File: src/rtl/rd_active_vertex_offset_lane_v2.sv
// Per-core active-vertex buffer: FIFOs routed vertex IDs, derives offset/delta BRAM
// read addresses, and defers the iteration-end marker until the buffer has drained.
module rd_active_vertex_offset_lane_v2 #(
  parameter int V_ID_WIDTH        = 32,
  parameter int ITERATION_WIDTH   = 32,
  parameter int V_OFF_AWIDTH      = 14,
  parameter int DELTA_BRAM_AWIDTH = 14,
  parameter int CORE_NUM_WIDTH    = 4,
  parameter int CORE_ID           = 0,
  parameter int FIFO_DEPTH        = 16,
  parameter int PROG_FULL_THRESH  = 12,
  parameter int CNT_W             = $clog2(FIFO_DEPTH) + 1
) (
  input  logic                         clk,
  input  logic                         rst,
  input  logic [V_ID_WIDTH-1:0]        front_active_v_id,
  input  logic                         front_active_v_valid,
  input  logic                         front_iteration_end,
  input  logic                         front_iteration_end_valid,
  input  logic [ITERATION_WIDTH-1:0]   front_iteration_id,
  input  logic                         next_stage_full,
  output logic                         stage_full,
  output logic [V_ID_WIDTH-1:0]        active_v_id,
  output logic                         active_v_id_valid,
  output logic [V_OFF_AWIDTH-1:0]      rd_active_v_offset_addr,
  output logic [DELTA_BRAM_AWIDTH-1:0] rd_active_v_value_addr,
  output logic                         rd_active_v_addr_valid,
  output logic                         iteration_end,
  output logic                         iteration_end_valid,
  output logic [ITERATION_WIDTH-1:0]   iteration_id,
  output logic [CNT_W-1:0]             occupancy,
  output logic                         overflow_err,
  output logic                         misroute_err,
  output logic                         end_overrun_err
);
  localparam int AW = $clog2(FIFO_DEPTH);

  typedef enum logic {IDLE, PENDING} state_t;

  state_t                       state, state_nxt;
  logic [ITERATION_WIDTH-1:0]   pend_id, pend_nxt;
  logic [V_ID_WIDTH-1:0]        mem [FIFO_DEPTH];
  logic [AW-1:0]                wr_ptr, rd_ptr;
  logic [V_ID_WIDTH-1:0]        id_shift;
  logic route_ok, full, pop, wr, end_in, emit, overrun;

  assign route_ok = front_active_v_id[CORE_NUM_WIDTH-1:0] == CORE_NUM_WIDTH'(CORE_ID);
  assign full     = occupancy == CNT_W'(FIFO_DEPTH);
  assign pop      = !next_stage_full && (occupancy != '0);
  // A full FIFO still takes a write when a slot frees up in the same cycle.
  assign wr       = front_active_v_valid && route_ok && (!full || pop);
  assign end_in   = front_iteration_end && front_iteration_end_valid;

  always_comb begin
    state_nxt = state;
    pend_nxt  = pend_id;
    emit      = 1'b0;
    overrun   = 1'b0;
    case (state)
      IDLE: if (end_in) begin
        state_nxt = PENDING;
        pend_nxt  = front_iteration_id;
      end
      PENDING: begin
        // Only release once nothing of this iteration is buffered or in flight.
        emit = (occupancy == '0) && !pop && !wr;
        if (end_in) begin
          pend_nxt = front_iteration_id;
          overrun  = !emit;
        end else if (emit) begin
          state_nxt = IDLE;
        end
      end
      default: state_nxt = IDLE;
    endcase
  end

  always_ff @(posedge clk) begin
    if (wr) mem[wr_ptr] <= front_active_v_id;
  end

  always_ff @(posedge clk or posedge rst) begin
    if (rst) begin
      state             <= IDLE;
      pend_id           <= '0;
      wr_ptr            <= '0;
      rd_ptr            <= '0;
      occupancy         <= '0;
      stage_full        <= 1'b0;
      active_v_id       <= '0;
      active_v_id_valid <= 1'b0;
      iteration_end     <= 1'b0;
      iteration_id      <= '0;
      overflow_err      <= 1'b0;
      misroute_err      <= 1'b0;
      end_overrun_err   <= 1'b0;
    end else begin
      state             <= state_nxt;
      pend_id           <= pend_nxt;
      stage_full        <= occupancy >= CNT_W'(PROG_FULL_THRESH);
      active_v_id_valid <= pop;
      iteration_end     <= emit;
      if (emit) iteration_id <= pend_id;
      if (wr) wr_ptr <= wr_ptr + 1'b1;
      if (pop) begin
        rd_ptr      <= rd_ptr + 1'b1;
        active_v_id <= mem[rd_ptr];
      end
      case ({wr, pop})
        2'b10:   occupancy <= occupancy + 1'b1;
        2'b01:   occupancy <= occupancy - 1'b1;
        default: occupancy <= occupancy;
      endcase
      if (front_active_v_valid && !route_ok) misroute_err <= 1'b1;
      if (front_active_v_valid && route_ok && full && !pop) overflow_err <= 1'b1;
      if (overrun) end_overrun_err <= 1'b1;
    end
  end

  assign id_shift                = active_v_id >> CORE_NUM_WIDTH;
  assign rd_active_v_offset_addr = id_shift[V_OFF_AWIDTH-1:0];
  assign rd_active_v_value_addr  = id_shift[DELTA_BRAM_AWIDTH-1:0];
  assign rd_active_v_addr_valid  = active_v_id_valid;
  assign iteration_end_valid     = iteration_end;
endmodule

File: config.mk
export PLATFORM = ihp-sg13g2
export DESIGN_NAME = rd_active_vertex_offset_lane_v2
export DESIGN_NICKNAME = d
export VERILOG_FILES = /design/src/rtl/rd_active_vertex_offset_lane_v2.sv
export SDC_FILE = /design/constraint.sdc
export NUM_CORES = 1
export LEC_CHECK = 0
export BUFFER_PORTS_ARGS = -buffer_cell sg13g2_buf_2
export CORE_MARGIN = 18
export CORE_UTILIZATION = 40
export DETAILED_ROUTE_END_ITERATION = 7
export GPL_TIMING_DRIVEN = 1
export PLACE_DENSITY_LB_ADDON = 0.12
export SLEW_MARGIN = 20
export SYNTH_ARGS = -nofsm -noshare
export SYNTH_HDL_FRONTEND = slang
export SYNTH_SLANG_ARGS = --single-unit
File: constraint.sdc
create_clock -name clk -period 2.6 [get_ports clk]
set_input_delay 0.52 -clock clk [delete_from_list [all_inputs] [get_ports clk]]
set_output_delay 0.52 -clock clk [all_outputs]
set_load 0.01 [all_outputs]
**After elaboration in Yosys (flattened, before gate mapping)**

Memories as Yosys holds them, arrays and structs flattened. A register that Yosys moved wholly into a read port is not among the register bits.
Index checks and enable logic that the tools add are counted.

- Output and inout port bits: 105
- Memories kept: 1
- Bits in registers: 84
- Bits of input ports: 70
- Bits in writable memories: 512
- Word-level logic and storage cells: 53

- Add/sub/neg operators: 4
- Multiplexer cells: 11
- Magnitude comparators: 1
- Bitwise operators: 1
- Equality and inequality tests: 3
- Reductions and logical operators: 20

Memories:

| name | words | bits a word | rd ports | clocked after memory_dff | wr ports | line | text |
|---|---|---|---|---|---|---|---|
| mem | 16 | 32 | 1 | 1 | 1 | 42 | `logic [V_ID_WIDTH-1:0] mem [FIFO_DEPTH];` |

Operators with widths:

| cell | count |
|---|---|
| $mux W32 | 1 |
| $pmux W5 S2 | 1 |
| $logic_and A1 B1 Y1 | 9 |
| $add A4 B1 Y4 const B | 2 |
| $mux W1 | 8 |
| $logic_not A1 Y1 | 6 |
| $add A5 B1 Y5 const B | 1 |
| $eq A5 B5 Y1 const B | 1 |
| $ge A5 B4 Y1 const B | 1 |
| $logic_not A5 Y1 | 1 |
| $reduce_bool A5 Y1 | 1 |
| $sub A5 B1 Y5 const B | 1 |
| $logic_not A4 Y1 | 1 |
| $eq A2 B1 Y1 const B | 1 |
| $eq A2 B2 Y1 const B | 1 |
| $pmux W1 S2 | 1 |
| $reduce_bool A2 Y1 | 1 |
| $logic_or A1 B1 Y1 | 1 |
| $not A1 Y1 | 1 |

**Logic depth before layout (Yosys ltp)**

Gate-level depths: netlist of run 1.

- Depth after elaboration: 9
- Depth in mapped cells: 10
- Gate-level depth less buffers: 6

**Worst setup path before layout of run 1**

Ideal clock, no wire load.

- Path type: input port to flip-flop
- Start point: in front_active_v_id[2]
- End point: mem mem[3][10]
- Arrival: 1,550 ps
- Setup slack: 928 ps
- Stages: 9
- Path buffers: 4
- Cell sequence: nor4_2 -> and2_1 -> buf_8 -> nand4_1 -> buf_4 -> nor3_2 -> buf_8 -> buf_16 -> mux2_1

- Word-level cells in the longest chain between the ends: 5

Ends and longest elaborated chain:

| what | line | text |
|---|---|---|
| from (decl) | 16 | `input logic [V_ID_WIDTH-1:0] front_active_v_id,` |
| $logic_not A4 Y1 | 47 | `assign route_ok = front_active_v_id[CORE_NUM_WIDTH-1:0] == CORE_NUM_WIDTH'(CORE_ID);` |
| $logic_and A1 B1 Y1 (2 in a row) | 51 | `assign wr = front_active_v_valid && route_ok && (!full \|\| pop);` |
| $mux W1 | 79 | `if (wr) mem[wr_ptr] <= front_active_v_id;` |
| $mux W1 (not written as such) | 79 |  |
| to (decl) | 42 |  |

Every way passes these cells.

**Worst setup path in the final report of run 1**

- Start point: in front_active_v_id[2]
- End point: mem mem[14][11]

Same word-level chain as after synthesis.

==> results of run 1 <==
cells in the final DEF, fill, tap and decap left out, types with 10 or more instances in the layout:
| cell type | instances |
|---|---|
| mux2_1 | 543 |
| nand2_1 | 11 |
| mux4_1 | 160 |
| buf_1 | 164 |
| buf_4 | 10 |
| nor2b_1 | 52 |
| buf_16 | 97 |
| buf_2 | 233 |
| and2_1 | 15 |
| tiehi | 512 |
| dfrbpq_1 | 628 |
registers in the layout, summed over array words and instances, names as in the netlist, 4 cells and up:
name	flops
mem	512
active_v_id	32
rd_ptr	4
wr_ptr	4
iteration_id	32
pend_id	32
occupancy	5
worst reg2reg max path: cells and delay by family, from the launching register on:
kind / cells / stage delay [ns]
AND/OR/NAND/NOR: 4 / 0.75
buffers and inverters: 3 / 0.53
flip-flops: 1 / 0.24
multiplexers: 1 / 0.17
layer usage:
metal	vias up	global-route usage, %	share of wire [%]
Metal3	91	13.16	46
Metal2	6864	18.60	53
Metal4	0	0	0.87
Metal5	-	0	0
Metal1	7913	-	-
logic make-up (layout without fill, tap and decap cells):
family,count (synthesis),in the layout
AOI/OAI and AO/OA,11,11
xor gates and xnor gates,11,11
buffers and inverters,225,524
DFF,628,628
muxes,705,705
other,1,512
and+or+nand+nor,116,116
report_power, final:
group | total (mW) | internal, mW | switching [mW]
combinational | 5.49 | 3.61 | 1.89
sequential | 15.0 | 14.5 | 0.462
clock | 8.31 | 5.42 | 2.88
total | 28.8 | 23.6 | 5.23
area by class of cell:
class / count / area [um^2]
Inverter: 10 / 56.25
Fill cell: 6828 / 67420
Tie cell: 512 / 3716
Multi-Input combinational cell: 843 / 17370
Clock buffer: 97 / 4400
Clock inverter: 1 / 10.89
Timing Repair Buffer: 416 / 3661
Sequential cell: 628 / 30770
final timing paths:
check	cells past startpoint	end	startpoint
max	8	mem[14][11]	front_active_v_id[2]
min	1	mem[0][3]	mem[0][3]
max reg2reg	8	mem[10][23]	occupancy[0]
min reg2reg	1	mem[0][3]	mem[0][3]
max in group asynchronous	5	iteration_id[15]	rst
min in group asynchronous	3	active_v_id[23]	rst
==> flow_summary.ini, run 1 <==
[run_status]
status = finished, violations left
violations = max-fanout violations

[sta]
finalSetupTns_ns = 0
final.setup.worst_slack_ns = 0.6822
finClkSkew_ns = 0.01113
drv_slew = 0
hold-worst-slack_ns = 0.2706
min_period_over_period_pct = 73.76
setup_viol = 0
rsz0062_at_grt = no
slew-limit-headroom_pct = 82.02
fmax_mhz = 521.4
hold_violations = 0
drv_fanout = 1
post-route-min-period_ns = 1.918
worst_slew_pin_slew_ns = 0.4507

[floorplan]
dieWidth_um = 394.9
initial_core_util_pct = 40.44
nWellTaps = 0
dieHeight_um = 394.9
core_um2 = 127400
die-area_um2 = 155900
rows = 94
ios = 175

[routing]
wl_um = 93380
drt.antenna.violating_nets = 0
wl_metal3_um = 43040
drcViolationCount = 0
wl_metal2_um = 49520
wl_metal4_um = 810
firstDrtPassIters = 4
first_iter_violations = 489
vias_per_cell = 5.931
num_vias = 14870
wl_per_cell_um = 37.25

[critical_path]
crit_chain = buf_2, nor4_2, and2_1, nand4_1, buf_1, nor2_2, buf_2, mux2_1
critical_path_buf_inv_count = 3
path_common_cell = buf_2
cp_slowest_cell = buf_2
crit_family = simple AND/OR/NAND/NOR gates
crit_type = primary input to flop
end_kind = flop
cp_slowest_stage_delay_ns = 0.29
startpoint_type = primary input
required_ns = 2.82
worstPathArrival_ns = 2.13
cp_max_fo = 8
regToRegSetupSlack_ns = 0.80

[grt]
gr-usage-all-layers_pct = 7.823
overflow = 0
grt_max_degree = 17
grt_pass1_vias = 16960
antenna_found_initial = 0
grt_pass1_wl_um = 137500

[power]
vdd_drop_max_v = 0.007319
total_power_mw = 28.79
power_density_nw_per_um2 = 480.0
power_leakage_nw = 4640

[cts]
ctsHoldBuffers = 0
cts_buffers = 96
htree_levels = 4
cts_tree = built
insertion_delay_ns = 0.34
post-cts-setup-buffers = 0
clk_pin_slew_ns = 0.03
cts.sinks = 628
clock_path_buffers = 3
cts_resized = 0
cts_root_buf = buf_16

[logic_synthesis]
syn_inst = 1697
yosys.area.top_type = dfrbpq_1
synth_area_um2 = 51520
synth_compound_area_share_pct = 0.2183
ys_top_cells_by_area = dfrbpq_1 60%, mux2_1 19%, mux4_1 12%, buf_16 2.4%, buf_1 1.7%
synth_common_cells = 628 x dfrbpq_1, 543 x mux2_1, 160 x mux4_1
ys_seq_area_share_pct = 59.71
synth_simple_gate_area_share_pct = 2.162
yosysMostFrequentCell = dfrbpq_1
ys_ff_latch = 628
synth.area.mux_share_pct = 31.03
postSynthAreaPerCell_um2 = 30.36
synthFlopType = dfrbpq_1
synth_comb_area_leader = multiplexers
yosys_warnings = 1
yosysTopAreaCellShare_pct = 59.71
synth_xor_area_share_pct = 0.3099
synthDistinctLibCells = 30

[placed_design]
routabilityCongestion = 0.4749
port_buffers = 174
place_ws_ns = 0.3201
placed_cell_area_um2 = 55570
detailed_place_hpwl_um = 69590
placed_cells = 2409

[run]
drv_cap = 0

[layout]
drive_gt1_share_pct = 14.80
utilization_pct = 47.08
final_cells = 2507
final_nets = 2577
num_antenna_cells = 0
areaGrowthSynthToFinish_pct = 16.43
finalInstanceArea_um2 = 59980

[min_path]
hold_path.class = flop to flop
No activity file was read; power rests on OpenSTA's default activity.
==> run 2, diff against run 1 <==
--- a/config.mk
+++ b/config.mk
@@ -5,6 +5,7 @@
 export SDC_FILE = /design/constraint.sdc
 export NUM_CORES = 1
 export LEC_CHECK = 0
+export ABC_AREA = 1
 export BUFFER_PORTS_ARGS = -buffer_cell sg13g2_buf_2
 export CORE_MARGIN = 18
 export CORE_UTILIZATION = 40
==> constraint.sdc (replaced) <==
create_clock -name clk -period 1.9 [get_ports clk]
set_input_delay 0.38 -clock clk [delete_from_list [all_inputs] [get_ports clk]]
set_output_delay 0.38 -clock clk [all_outputs]
set_load 0.01 [all_outputs]
==> run 2 against run 1 <==
  * The run still ends with max-fanout violations unresolved
  * First-iteration DRC count is 120% higher
  * Clock power is 37% higher
  * Worst hold slack worse by 0.054 ns
  * Worst setup slack worse by 0.50 ns
  * Total power is 48% higher
  * Combinational power is 62% higher
  * Global-route usage is 1.5 points higher
  * Largest cell class unchanged
==> flow_summary.ini, run 2 <==
[run_status]
status = finished, violations left
violations = max-fanout violations

[routing]
drcViolationCount = 0
num_vias = 22430
wl_per_cell_um = 29.21
vias_per_cell = 5.796
first_iter_violations = 1063
firstDrtPassIters = 5
drt.antenna.violating_nets = 0
wl_um = 113100

[sta]
finClkSkew_ns = 0.009695
hold_violations = 0
slew-limit-headroom_pct = 84.04
fmax_mhz = 583.1
setup_viol = 0
drv_fanout = 1
post-route-min-period_ns = 1.715
drv_slew = 0
finalSetupTns_ns = 0
worst_slew_pin_slew_ns = 0.4001
min_period_over_period_pct = 90.26
rsz0062_at_grt = no

[layout]
finalInstanceArea_um2 = 61720
utilization_pct = 47.80
final_nets = 3940
final_common_cell = dfrbpq_1
drive_gt1_share_pct = 11.06
num_antenna_cells = 0
final_cells = 3870
final.fill_count = 7514
layout_common_cells = 628 x dfrbpq_1, 512 x tiehi, 505 x a21oi_1
top_register = mem
areaGrowthSynthToFinish_pct = 18.95
multi_input_area_um2 = 16640
largest_reg_flops = 512
register_area_um2 = 30770

[critical_path]
cp_max_fo = 8
cp_slowest_cell = dfrbpq_1
cp_slowest_stage_delay_ns = 0.37
required_ns = 2.11
critical_path_buf_inv_count = 3
end_kind = flop
crit_chain = buf_1, buf_1, buf_1, o21ai_1, a21oi_1, a221oi_1, a21oi_1, o21ai_1, a21oi_1
crit_family = buffers and inverters
crit_type = flop to flop
startpoint_type = flop
worstPathArrival_ns = 1.93

[logic_synthesis]
syn_inst = 2962
yosysMostFrequentCell = dfrbpq_1
synthDistinctLibCells = 28
synthFlopType = dfrbpq_1
synth_area_um2 = 51880
synth_common_cells = 628 x dfrbpq_1, 505 x a21oi_1, 424 x nor2_1
postSynthAreaPerCell_um2 = 17.52
yosysTopAreaCellShare_pct = 59.30
ys_top_cells_by_area = dfrbpq_1 59%, a21oi_1 8.8%, nor2_1 5.9%, o21ai_1 4.9%, nand3_1 3.1%
ys_seq_area_share_pct = 59.30
yosys_warnings = 1
ys_ff_latch = 628
yosys.area.top_type = dfrbpq_1

[floorplan]
die-area_um2 = 156900
dieHeight_um = 396.2
ios = 175
rows = 95
initial_core_util_pct = 40.19
core_um2 = 129100
nWellTaps = 0
dieWidth_um = 396.2

[cts]
cts_root_buf = buf_16
cts_tree = built
clk_pin_slew_ns = 0.02
clock_path_buffers = 3
cts.sinks = 628
insertion_delay_ns = 0.35
cts_buffers = 96
htree_levels = 4
ctsHoldBuffers = 0
post-cts-setup-buffers = 0

[grt]
grt_max_degree = 17
overflow = 0
antenna_found_initial = 0
grt_pass1_vias = 23240
gr-usage-all-layers_pct = 9.284
grt_pass1_wl_um = 170900

[placed_design]
routabilityCongestion = 0.4834
detailed_place_hpwl_um = 86290
placed_cells = 3772
port_buffers = 174
placed_cell_area_um2 = 57300

[run]
drv_cap = 0

[power]
power_leakage_nw = 4552
total_power_mw = 42.75
power_density_nw_per_um2 = 692.7
vdd_drop_max_v = 0.01867

[min_path]
hold_path.class = primary input to flop
[run 2: changes by cell type after synthesis, sizes merged, moves of 170 or more]
cell	previous run	this run
nor2	15	430
nand2	13	220
mux2	545	32
a21oi	2	506
o21ai	5	281
nand3	5	175
[run 2: worst reg2reg max path, stage delays in order, from the launching register on]
cell	delay (ns)
dfrbpq_1	0.37
buf_1	0.17
buf_1	0.20
buf_1	0.24
o21ai_1	0.11
a21oi_1	0.13
a221oi_1	0.07
a21oi_1	0.10
o21ai_1	0.09
a21oi_1	0.10
[run 2: worst paths after layout]
check / slack, ns / end / start / depth (start not counted)
setup / recovery: 0.18 / active_v_id[25] / rd_ptr[0] / 9
hold / removal: 0.22 / pend_id[27] / front_iteration_id[27] / 3
setup reg to reg: 0.18 / active_v_id[25] / rd_ptr[0] / 9
hold reg to reg: 0.27 / mem[7][1] / mem[7][1] / 1
max in group asynchronous: 1.01 / pend_id[24] / rst / 5
min in group asynchronous: 0.41 / active_v_id[3] / rst / 2
[run 2: cell families (layout without fill, tap and decap cells)]
| logic type | Yosys count | in the layout | synth area share, % |
|---|---|---|---|
| multiplexers | 32 | 32 | 1.119 |
| buffers and inverters | 450 | 847 | 8.621 |
| XOR/XNOR | 6 | 6 | 0.1679 |
| other | 1 | 512 | 0.01399 |
| flip-flops | 628 | 628 | 59.30 |
| AO/OA/AOI/OAI | 895 | 895 | 16.34 |
| AND/OR/NAND/NOR | 950 | 950 | 14.44 |
[run 2: report_power, final]
group          switching [mW]  internal [mW]  total [mW]
logic                    5.49           3.38        8.87
clock network            3.95           7.42        11.4
registers                1.01           21.5        22.5
[run 2: routing by layer]
metal   global-route usage (%)  routed length, um
Metal5                       0                 11
Metal4                 0.09829               2311
Metal3                   15.19              51100
Metal2                   22.55              59630
[run 2: layout make-up]
cell class                 count  area share [%]
clock buffer                  97           7.129
clock inverter                 1         0.01764
inverter                     150           1.349
multi-input combinational   1883           26.96
sequential                   628           49.85
tie                          512           6.021
timing repair buffer         599           8.670
[run 2: timing repair]
item	in CTS	in global routing
hold endpoints to repair	0	0
resized for setup	0	1
setup endpoints to repair	0	11
[run 2: per-stage QoR]
stage | hold slack (ns) | worst slack (ns)
CTS | 0.1335 | 0.06859
global placement | 0.2652 | 0.03810
detailed placement | 0.2674 | -0.01855
floorplan | 0.2515 | 0.2953
global route | 0.1421 | 0.04847
finish | 0.2167 | 0.1850
